[config.mk]
export PLATFORM = ihp-sg13g2
export DESIGN_NAME = spi_paint_decoder
export DESIGN_NICKNAME = d
export VERILOG_FILES = /design/src/rtl/spi_paint_decoder.sv
export SDC_FILE = /design/constraint.sdc
export NUM_CORES = 1
export LEC_CHECK = 0
export ABC_AREA = 0
export BUFFER_PORTS_ARGS = -buffer_cell sg13g2_buf_2
export CAP_MARGIN = 40
export CORE_MARGIN = 18
export CORE_UTILIZATION = 38
export CTS_BUF_LIST = sg13g2_buf_4
export DETAILED_ROUTE_END_ITERATION = 7
export SETUP_SLACK_MARGIN = 0.02
export SKIP_LAST_GASP = 1
export SYNTH_ARGS = -nofsm -noshare
export SYNTH_HDL_FRONTEND = slang
export SYNTH_SLANG_ARGS = --single-unit
[constraint.sdc]
create_clock -name clk -period 1.81 [get_ports clk]
set_input_delay 0.2715 -clock clk [delete_from_list [all_inputs] [get_ports clk]]
set_output_delay 0.2715 -clock clk [all_outputs]
set_load 0.03 [all_outputs]
[src/rtl/spi_paint_decoder.sv]
// spi_paint_decoder: 3-wire SPI (mode 0, MSB first) paint-command receiver.
// Oversamples async sck/sdi/cs_n in the pixel clock domain and decodes 4-byte packets
// {2'b10, brush, color[2:0], x[9:8]}, x[7:0], {6'b0, y[9:8]}, y[7:0] into a pixel write.
//
// Ports:
//   clk       pixel clock, all state on rising edge
//   reset     asynchronous active-low reset
//   sck       SPI clock (async), sampled on its rising edge
//   sdi       SPI data (async), MSB first
//   cs_n      SPI chip select (async), active low
//   x, y      latched write column / row
//   brush     latched brush enable
//   newColor  latched colour code
//   ready     one-cycle strobe: outputs just updated with a valid packet
//   err       one-cycle strobe: packet rejected
module spi_paint_decoder #(
    parameter int unsigned H_ACTIVE    = 640,
    parameter int unsigned V_ACTIVE    = 480,
    parameter int unsigned SYNC_STAGES = 2
) (
    input  logic       clk,
    input  logic       reset,
    input  logic       sck,
    input  logic       sdi,
    input  logic       cs_n,
    output logic [9:0] x,
    output logic [9:0] y,
    output logic       brush,
    output logic [2:0] newColor,
    output logic       ready,
    output logic       err
);

    localparam logic [2:0] StIdle = 3'd0;
    localparam logic [2:0] StHdr  = 3'd1;
    localparam logic [2:0] StXlo  = 3'd2;
    localparam logic [2:0] StYhi  = 3'd3;
    localparam logic [2:0] StYlo  = 3'd4;
    localparam logic [2:0] StDrop = 3'd5;

    localparam logic [10:0] XLimit = 11'(H_ACTIVE);
    localparam logic [10:0] YLimit = 11'(V_ACTIVE);

    // Synchronisers
    logic [SYNC_STAGES-1:0] sck_sync_q, sdi_sync_q, csn_sync_q;
    logic                   sck_s, sdi_s, csn_s;
    logic                   sck_prev_q, csn_prev_q;

    always_ff @(posedge clk or negedge reset) begin
        if (!reset) begin
            sck_sync_q <= '0;
            sdi_sync_q <= '0;
            csn_sync_q <= '1;
            sck_prev_q <= 1'b0;
            csn_prev_q <= 1'b1;
        end else begin
            sck_sync_q <= {sck_sync_q[SYNC_STAGES-2:0], sck};
            sdi_sync_q <= {sdi_sync_q[SYNC_STAGES-2:0], sdi};
            csn_sync_q <= {csn_sync_q[SYNC_STAGES-2:0], cs_n};
            sck_prev_q <= sck_s;
            csn_prev_q <= csn_s;
        end
    end

    assign sck_s = sck_sync_q[SYNC_STAGES-1];
    assign sdi_s = sdi_sync_q[SYNC_STAGES-1];
    assign csn_s = csn_sync_q[SYNC_STAGES-1];

    // Decoder state
    logic [2:0] state_q, state_d;
    logic [2:0] bit_cnt_q, bit_cnt_d;
    logic [6:0] shift_q, shift_d;     // first seven bits of the byte in flight
    logic       hold_brush_q, hold_brush_d;
    logic [2:0] hold_color_q, hold_color_d;
    logic [1:0] hold_xhi_q, hold_xhi_d;
    logic [7:0] hold_xlo_q, hold_xlo_d;
    logic [1:0] hold_yhi_q, hold_yhi_d;
    logic [9:0] x_q, x_d, y_q, y_d;
    logic       brush_q, brush_d;
    logic [2:0] color_q, color_d;
    logic       ready_q, ready_d, err_q, err_d;

    logic       sck_rise, csn_fall, in_pkt, bit_en, byte_done;
    logic [7:0] rx_byte;
    logic [9:0] x_full, y_full;
    logic       xy_ok;

    assign sck_rise = sck_s & ~sck_prev_q;
    assign csn_fall = ~csn_s & csn_prev_q;
    assign in_pkt   = (state_q == StHdr) || (state_q == StXlo) ||
                      (state_q == StYhi) || (state_q == StYlo);
    // A cs_n rise seen on the same cycle as an sck rise wins: the bit is dropped.
    assign bit_en    = sck_rise & in_pkt & ~csn_s;
    assign byte_done = bit_en && (bit_cnt_q == 3'd7);
    assign rx_byte   = {shift_q, sdi_s};
    assign x_full    = {hold_xhi_q, hold_xlo_q};
    assign y_full    = {hold_yhi_q, rx_byte};
    assign xy_ok     = ({1'b0, x_full} < XLimit) && ({1'b0, y_full} < YLimit);

    always_comb begin
        state_d      = state_q;
        bit_cnt_d    = bit_cnt_q;
        shift_d      = shift_q;
        hold_brush_d = hold_brush_q;
        hold_color_d = hold_color_q;
        hold_xhi_d   = hold_xhi_q;
        hold_xlo_d   = hold_xlo_q;
        hold_yhi_d   = hold_yhi_q;
        x_d          = x_q;
        y_d          = y_q;
        brush_d      = brush_q;
        color_d      = color_q;
        ready_d      = 1'b0;
        err_d        = 1'b0;

        if (bit_en) begin
            shift_d   = rx_byte[6:0];
            bit_cnt_d = bit_cnt_q + 3'd1;   // wraps 7 -> 0 at byte completion
        end

        if (in_pkt && csn_s) begin
            // Frame ended mid-packet: silently discard everything partial.
            state_d   = StIdle;
            bit_cnt_d = 3'd0;
        end else begin
            case (state_q)
                StIdle: begin
                    if (csn_fall) begin
                        bit_cnt_d = 3'd0;
                        state_d   = StHdr;
                    end
                end
                StHdr: begin
                    if (byte_done) begin
                        if (rx_byte[7:6] == 2'b10) begin
                            hold_brush_d = rx_byte[5];
                            hold_color_d = rx_byte[4:2];
                            hold_xhi_d   = rx_byte[1:0];
                            state_d      = StXlo;
                        end else begin
                            err_d   = 1'b1;
                            state_d = StDrop;
                        end
                    end
                end
                StXlo: begin
                    if (byte_done) begin
                        hold_xlo_d = rx_byte;
                        state_d    = StYhi;
                    end
                end
                StYhi: begin
                    if (byte_done) begin
                        if (rx_byte[7:2] == 6'd0) begin
                            hold_yhi_d = rx_byte[1:0];
                            state_d    = StYlo;
                        end else begin
                            err_d   = 1'b1;
                            state_d = StDrop;
                        end
                    end
                end
                StYlo: begin
                    if (byte_done) begin
                        if (xy_ok) begin
                            x_d     = x_full;
                            y_d     = y_full;
                            brush_d = hold_brush_q;
                            color_d = hold_color_q;
                            ready_d = 1'b1;
                        end else begin
                            err_d = 1'b1;
                        end
                        state_d = StHdr;   // further packets may follow in this frame
                    end
                end
                StDrop: begin
                    if (csn_s) begin
                        state_d = StIdle;
                    end
                end
                default: begin
                    state_d   = StIdle;
                    bit_cnt_d = 3'd0;
                end
            endcase
        end
    end

    always_ff @(posedge clk or negedge reset) begin
        if (!reset) begin
            state_q      <= StIdle;
            bit_cnt_q    <= 3'd0;
            shift_q      <= 7'd0;
            hold_brush_q <= 1'b0;
            hold_color_q <= 3'd0;
            hold_xhi_q   <= 2'd0;
            hold_xlo_q   <= 8'd0;
            hold_yhi_q   <= 2'd0;
            x_q          <= 10'd0;
            y_q          <= 10'd0;
            brush_q      <= 1'b0;
            color_q      <= 3'd0;
            ready_q      <= 1'b0;
            err_q        <= 1'b0;
        end else begin
            state_q      <= state_d;
            bit_cnt_q    <= bit_cnt_d;
            shift_q      <= shift_d;
            hold_brush_q <= hold_brush_d;
            hold_color_q <= hold_color_d;
            hold_xhi_q   <= hold_xhi_d;
            hold_xlo_q   <= hold_xlo_d;
            hold_yhi_q   <= hold_yhi_d;
            x_q          <= x_d;
            y_q          <= y_d;
            brush_q      <= brush_d;
            color_q      <= color_d;
            ready_q      <= ready_d;
            err_q        <= err_d;
        end
    end

    assign x        = x_q;
    assign y        = y_q;
    assign brush    = brush_q;
    assign newColor = color_q;
    assign ready    = ready_q;
    assign err      = err_q;

endmodule

==> results of run 1 <==
==> power by group through the flow <==
| stage | clock network, mW | logic [mW] | registers [mW] |
|---|---|---|---|
| 2_1_floorplan | 0 | 0.196 | 2.07 |
| 3_3_place_gp | 0 | 0.250 | 2.11 |
| 3_5_place_dp | 0 | 0.257 | 2.11 |
| 4_1_cts | 0.656 | 0.258 | 2.09 |
| 5_1_grt | 0.713 | 0.291 | 2.11 |
| 6_report | 0.639 | 0.259 | 2.09 |
==> critical path, cell delays in order (launching register included) <==
cell and delay (ns):
dfrbpq_1 0.20, nand3b_1 0.11, nand3b_1 0.20, or2_1 0.22, nor3_2 0.22, buf_1 0.26
mux2_1 0.21
==> synth_stat cells <==
master,n
a21o_1,1
a21oi_1,3
a221oi_1,1
a22oi_1,2
and2_1,3
buf_1,5
buf_2,2
buf_8,3
dfrbpq_1,63
inv_1,6
mux2_1,46
nand2_1,2
nand2b_1,5
nand3_1,1
nand3b_1,4
nand4_1,4
nor2_1,13
nor2b_1,4
nor3_1,5
nor3_2,2
nor4_1,1
o21ai_1,7
or2_1,4
or3_1,3
or4_1,1
xnor2_1,3
==> cells by family after synthesis <==
family / count (synthesis) / share of synthesized area
xor+xnor: 3 / 0.00915
mux: 46 / 0.175
flops: 63 / 0.648
buf+inv: 16 / 0.0332
compound gates: 14 / 0.0293
simple gates: 52 / 0.105
==> worst paths after layout <==
| kind | start | endpoint | cells after the start |
|---|---|---|---|
| max | csn_sync_q[1] | y[1] | 6 |
| min | sdi | sdi_sync_q[0] | 1 |
| max reg2reg | csn_sync_q[1] | y[1] | 6 |
| min reg2reg | sdi_sync_q[0] | sdi_sync_q[1] | 0 |
| max in group asynchronous | reset | x[9] | 3 |
| min in group asynchronous | reset | hold_color_q[1] | 1 |
==> layout make-up <==
cell class	count	area, um2	share of cell area
Clock buffer	17	247	0.0464
Clock inverter	1	5.44	0.00102
Inverter	6	32.7	0.00615
Multi-Input combinational cell	115	1520	0.285
Sequential cell	63	3090	0.581
Timing Repair Buffer	51	426	0.0802
==> state kept, by name, summed over array words and instances, names as in the netlist <==
signal / cells
bit_cnt_q: 3
brush: 1
csn_prev_q: 1
csn_sync_q: 2
err: 1
hold_brush_q: 1
hold_color_q: 3
hold_xhi_q: 2
hold_xlo_q: 8
hold_yhi_q: 2
newColor: 3
ready: 1
sck_prev_q: 1
sck_sync_q: 2
sdi_sync_q: 2
shift_q: 7
state_q: 3
x: 10
y: 10
==> layer usage <==
metal / up-vias / wire length (um) / share of wire / GRT usage
Metal5: - / 0 / 0 / 0
Metal4: 0 / 52 / 0.0077 / 0
Metal3: 12 / 3280 / 0.48 / 0.0783
Metal2: 730 / 3470 / 0.51 / 0.107
Metal1: 852 / - / - / -
==> out/summary.txt, run 1 <==
Post-Syn Instances = 194
Placed instance area = 5060 um2
Layout Nets = 259
Synthesized area = 4760 um2
Design area = 5310 um2
Pwr Density = 562 nW/um2
Die ar. = 21900 um2
Hold_ws = 0.0833 ns
Syn_area_per_cell = 24.5 um2
DR iter-0 viols = 79
Antenna violations before repair = 0
Reg2reg setup slack = 0.28 ns
Max clock buf depth = 2
Crit path capture type = flop
WS Path Type = flop to flop
Cell taking the most area after synthesis = dfrbpq_1
GP Congestion = 0.459
Synth top area share = 0.648
Sw Ratio = 0.177
Overall global routing resource usage = 0.0456
Seq pwr share = 0.699
Total CTS buffers = 17
Postcts setup bufs = 0
Max Clk Rate = 652 MHz
Max Transition Viols Final = 0
Combinational power share = 0.087
Inst Count DP = 235
CTS tree = built
TritonCTS Sinks = 63
# DRC = 0
Fill cell count = 704
PostCTS Resize Cnt = 0
P_sw = 0.528 mW
Final setup violation count = 0
Internal power = 2.46 mW
Root buffer cell = buf_4
Commonest non-fill, non-tap cells in the layout = 63 x dfrbpq_1, 46 x mux2_1, 31 x buf_2, 20 x buf_1, 17 x buf_4
Pre-CTS setup slack = 0.255 ns
RSZ-0062 raised after global routing = no
Max cap viols = 0
Number of well taps = 0
ANT nets after route = 0
Final wirelength = 6800 um
Initial DRT Pass Iterations = 4
Crit start category = flop
Outcome = finished with violations
HPWL Detailed = 5110 um
Worst relative slew slack = 0.854
Die X = 148 um
Final hold viol count = 0
Fin crit share = 0.848
Antenna cells = 0
FP Rows = 29
Register area share after synthesis = 0.648
Wire per inst = 26.9 um
Count of cell types in the netlist = 26
Hold Path Class = input pin to flop
Vias = 1594
Layout Cells excl Fill = 253
Vias per cell = 6.30
Worst-margin pin slew = 0.366 ns
Via count of the first global-routing pass = 1726
Worst-Skew Late Latency = 0.27 ns
Critical path fanouts, max = 8
Synth Register Bits = 63
CP Data Arrival Time = 1.69 ns
Post-CTS Hold Fix Bufs = 0
Max Clock Skew = 0.00429 ns
CP required = 1.97 ns
I/O Pins = 31
Syn Nets = 199
Layout cell share with drive strength beyond 1 = 0.198
Clock transition at the registers of the reported paths = 0.04 ns
H-tree depth = 4
Core Util, Final = 0.435
Most common cell after layout, fill and taps aside = dfrbpq_1
Failing checks = fanout limit
Starting Density = 0.390
Total grt overflow = 0
Clk pwr share = 0.214
First-pass GRT wire length = 10900 um
Pleak = 459 nW
# port buffers = 30
Synth top area cells = dfrbpq_1 65%, mux2_1 18%, nor2_1 2.0%, buf_8 1.5%, o21ai_1 1.3%
Synth warn = 1
Max-fanout violation count = 1
P&R area growth vs syn = 11.6%
Tmin final = 1.53 ns
Floorplan die height = 148 um
Largest net degree at the start of global routing = 17
CORE AREA = 12200 um2
Max VDD drop = 6.54 mV
Fin Setup TNS = 0 ns
Total Power = 2.99 mW
Setup WS post-layout = 0.276 ns
Note: power is estimated with default switching activity, not from simulation.
==> inputs of run 2 (changes only) <==
- clock period: 1.81 -> 1.6 ns (I/O delays scaled with it)
==> out/summary.txt, run 2 (synthesis results as in run 1) <==
Commonest non-fill, non-tap cells in the layout = 63 x dfrbpq_1, 46 x mux2_1, 31 x buf_2, 18 x buf_1, 17 x buf_4
Combinational power share = 0.085
P_sw = 0.577 mW
Failing checks = fanout limit
CP startpoint = state_q[1]
Hold path start = sdi
Crit start category = flop
Layout Cells excl Fill = 253
Total CTS buffers = 17
Worst-margin pin slew = 0.399 ns
Crit path capture type = flop
# port buffers = 30
Layout Nets = 259
Most common cell after layout, fill and taps aside = dfrbpq_1
Seq pwr share = 0.701
Initial DRT Pass Iterations = 4
TritonCTS Sinks = 63
P&R area growth vs syn = 12.3%
Final wirelength = 6610 um
CP Data Arrival Time = 1.59 ns
# DRC = 0
Overall global routing resource usage = 0.0462
Max Clock Skew = 0.00567 ns
Layout cell share with drive strength beyond 1 = 0.206
Floorplan die height = 148 um
Internal power = 2.78 mW
Clock transition at the registers of the reported paths = 0.04 ns
WS Path Type = flop to flop
DR iter-0 viols = 61
Final hold viol count = 0
RR Startpoint = state_q[1]
GP Congestion = 0.465
CP required = 1.76 ns
Die ar. = 21900 um2
Setup WS post-layout = 0.169 ns
Max Transition Viols Final = 0
HPWL Detailed = 4940 um
FF/Latch Area = 3090 um2
Vias per cell = 6.14
Hold Path Class = input pin to flop
Worst-Skew Late Latency = 0.28 ns
Outcome = finished with violations
RSZ-0062 raised after global routing = no
Max Clk Rate = 699 MHz
Wire per inst = 26.1 um
First-pass GRT wire length = 10900 um
CTS tree = built
Via count of the first global-routing pass = 1708
Tmin final = 1.43 ns
Total grt overflow = 0
Sw Ratio = 0.172
Worst relative slew slack = 0.841
Postcts setup bufs = 0
H-tree depth = 4
Post-CTS Hold Fix Bufs = 0
Fill cell count = 713
Die X = 148 um
Max-fanout violation count = 1
Design area = 5350 um2
Placed instance area = 5090 um2
Area occupied by multi-input gates = 1520 um2
Critical path fanouts, max = 8
Fin crit share = 0.894
ANT nets after route = 0
Root buffer cell = buf_4
Fin Setup TNS = 0 ns
PostCTS Resize Cnt = 0
Final setup violation count = 0
Number of well taps = 0
I/O Pins = 31
Vias = 1553
Antenna violations before repair = 0
Pre-CTS setup slack = 0.179 ns
Max VDD drop = 4.40 mV
Max clock buf depth = 2
Core Util, Final = 0.438
Max cap viols = 0
CORE AREA = 12200 um2
Pwr Density = 629 nW/um2
Inst Count DP = 235
Pleak = 457 nW
FP Rows = 29
Antenna cells = 0
Clk pwr share = 0.213
Largest net degree at the start of global routing = 17
Starting Density = 0.390
run 2: metrics by stage:
step	power (mW)	hold WS (ns)
after global routing	3.51	0.0175
after CTS	3.39	0.0378
final	3.36	0.0512
after floorplan	2.57	0.184
after detailed placement	2.67	0.184
after global placement	2.67	0.185
run 2: area by class of cell:
type,count,share of cell area
clock buffers,17,0.0461
clock inverters,1,0.00102
inverters,6,0.00611
multi-input cells,115,0.284
flip-flops and latches,63,0.577
repair buffers,51,0.0858
run 2: power groups by stage:
stage	Combinational, mW	Clock [mW]	Sequential [mW]
final	0.286	0.717	2.36
after global routing	0.322	0.808	2.38
after CTS	0.287	0.740	2.36
after detailed placement	0.286	0	2.39
after global placement	0.284	0	2.38
after floorplan	0.222	0	2.34
run 2: path summary, 6_finish.rpt:
kind	end	slack (ns)	cells past startpoint
setup / recovery	y[6]	0.17	6
hold / removal	sdi_sync_q[0]	0.05	1
setup reg to reg	y[6]	0.17	6
hold reg to reg	csn_sync_q[1]	0.20	0
max in group asynchronous	shift_q[4]	0.96	3
min in group asynchronous	hold_xlo_q[2]	0.20	1
run 2: metal layers:
| layer | vias to the layer above | global-route usage | wire [um] |
|---|---|---|---|
| Metal3 | 19 | 0.0791 | 3240 |
| Metal1 | 845 | - | - |
| Metal4 | 0 | 0 | 83 |
| Metal5 | - | 0 | 0 |
| Metal2 | 689 | 0.109 | 3280 |
run 2: worst max-delay path: stages (launching register included):
cell      delay [ns]
dfrbpq_1        0.18
buf_1           0.14
nor2_1          0.17
nand2_1         0.15
nor3_2          0.31
buf_1           0.18
mux2_1          0.17
==> inputs of run 3 (changes only) <==
- CORE_UTILIZATION: 38 -> 58
- PLACE_DENSITY: default -> 0.82
==> out/summary.txt, run 3 (synthesis results as in run 1) <==
Worst-Skew Late Latency = 0.28 ns
CP Data Arrival Time = 1.60 ns
Pwr Density = 633 nW/um2
Crit start category = flop
TritonCTS Sinks = 63
Most common cell after layout, fill and taps aside = dfrbpq_1
Crit path capture type = flop
Postcts setup bufs = 0
Max cap viols = 0
Clock transition at the registers of the reported paths = 0.04 ns
FP Rows = 23
CP required = 1.75 ns
Failing checks = fanout limit
Die ar. = 16000 um2
Layout Nets = 262
Max Transition Viols Final = 0
Antenna violations before repair = 0
Final wirelength = 6890 um
GP Congestion = 0.470
Final hold viol count = 0
Total Power = 3.38 mW
Crit path largest cell delay = 0.25 ns
# port buffers = 30
Layout cell share with drive strength beyond 1 = 0.199
Tmin final = 1.45 ns
CORE AREA = 7850 um2
Wire per inst = 26.9 um
Starting Density = 0.607
Via count of the first global-routing pass = 1662
Fin crit share = 0.905
CP Cell Sequence = or3_1 > nand3b_1 > or2_1 > nor3_2 > buf_1 > mux2_1
Overall global routing resource usage = 0.0647
CTS tree = built
Max-fanout violation count = 1
Max clock buf depth = 2
HPWL Detailed = 5210 um
Total grt overflow = 0
Outcome = finished with violations
Max Clock Skew = 0.00584 ns
Largest net degree at the start of global routing = 17
Floorplan die height = 127 um
Fill cell count = 360
Max Clk Rate = 690 MHz
Slowest CP cell = nor3_2
Hold path start = sck
RR Startpoint = state_q[2]
Final setup violation count = 0
Commonest non-fill, non-tap cells in the layout = 63 x dfrbpq_1, 46 x mux2_1, 32 x buf_2, 22 x buf_1, 17 x buf_4
Number of well taps = 0
First-pass GRT wire length = 11000 um
Antenna cells = 0
PostCTS Resize Cnt = 0
Vias = 1611
Max VDD drop = 5.85 mV
Inst Count DP = 238
Total CTS buffers = 17
DR iter-0 viols = 82
P&R area growth vs syn = 12.1%
ANT nets after route = 0
CP top delay family = simple AND/OR/NAND/NOR gates
WS Path Type = flop to flop
I/O Pins = 31
Critical path fanouts, max = 7
Fin Setup TNS = 0 ns
CP startpoint = state_q[2]
Worst relative slew slack = 0.849
Buffers & Inverters on Critical Path = 1
Root buffer cell = buf_4
RSZ-0062 raised after global routing = no
Vias per cell = 6.29
Initial DRT Pass Iterations = 4
H-tree depth = 4
Hold Path Class = input pin to flop
# DRC = 0
Pleak = 187 nW
Worst-margin pin slew = 0.378 ns
Die X = 127 um
Layout Cells excl Fill = 256
-- run 3: area by class of cell --
type	instances	area, um2	share of cell area
flip-flops and latches	63	3090	0.578
multi-input cells	115	1520	0.284
inverters	6	32.7	0.00612
repair buffers	54	450	0.0843
clock buffers	17	247	0.0462
clock inverters	1	5.44	0.00102
-- run 3: final timing paths --
kind / to / slack, ns / cells past startpoint
min in group asynchronous: y[3] / 0.21 / 1
setup / recovery: y[1] / 0.15 / 6
max in group asynchronous: x[9] / 0.91 / 3
setup reg to reg: y[1] / 0.15 / 6
hold / removal: sck_sync_q[0] / 0.05 / 1
hold reg to reg: csn_sync_q[1] / 0.19 / 0
-- run 3: layer usage --
metal   part of all wire  vias up  track usage  routed length, um
Metal1                 -      851            -                  -
Metal2              0.54      721        0.173               3740
Metal3              0.43       37       0.0954               3000
Metal4             0.022        2            0                149
Metal5           0.00029        -            0                  2
-- run 3: report_power, final --
part	total [mW]	internal (mW)	switching, mW
combinational	0.286	0.128	0.158
clock	0.730	0.387	0.344
sequential	2.36	2.27	0.0928
total	3.38	2.78	0.594
-- run 3: timing repair --
item	in CTS	in global routing
hold buffers	0	0
endpoints found under the setup margin	0	4
hold endpoints to repair	0	0
-- run 3: metrics by stage --
stage	hold slack [ns]	worst slack, ns	area [um2]	util
floorplan	0.184	0.251	4760	-
global placement	0.184	0.197	5090	0.648
detailed placement	0.187	0.172	5090	0.648
CTS	0.0399	0.150	5340	0.680
global route	0.0209	0.0352	5340	0.680
finish	0.0525	0.151	5340	0.680
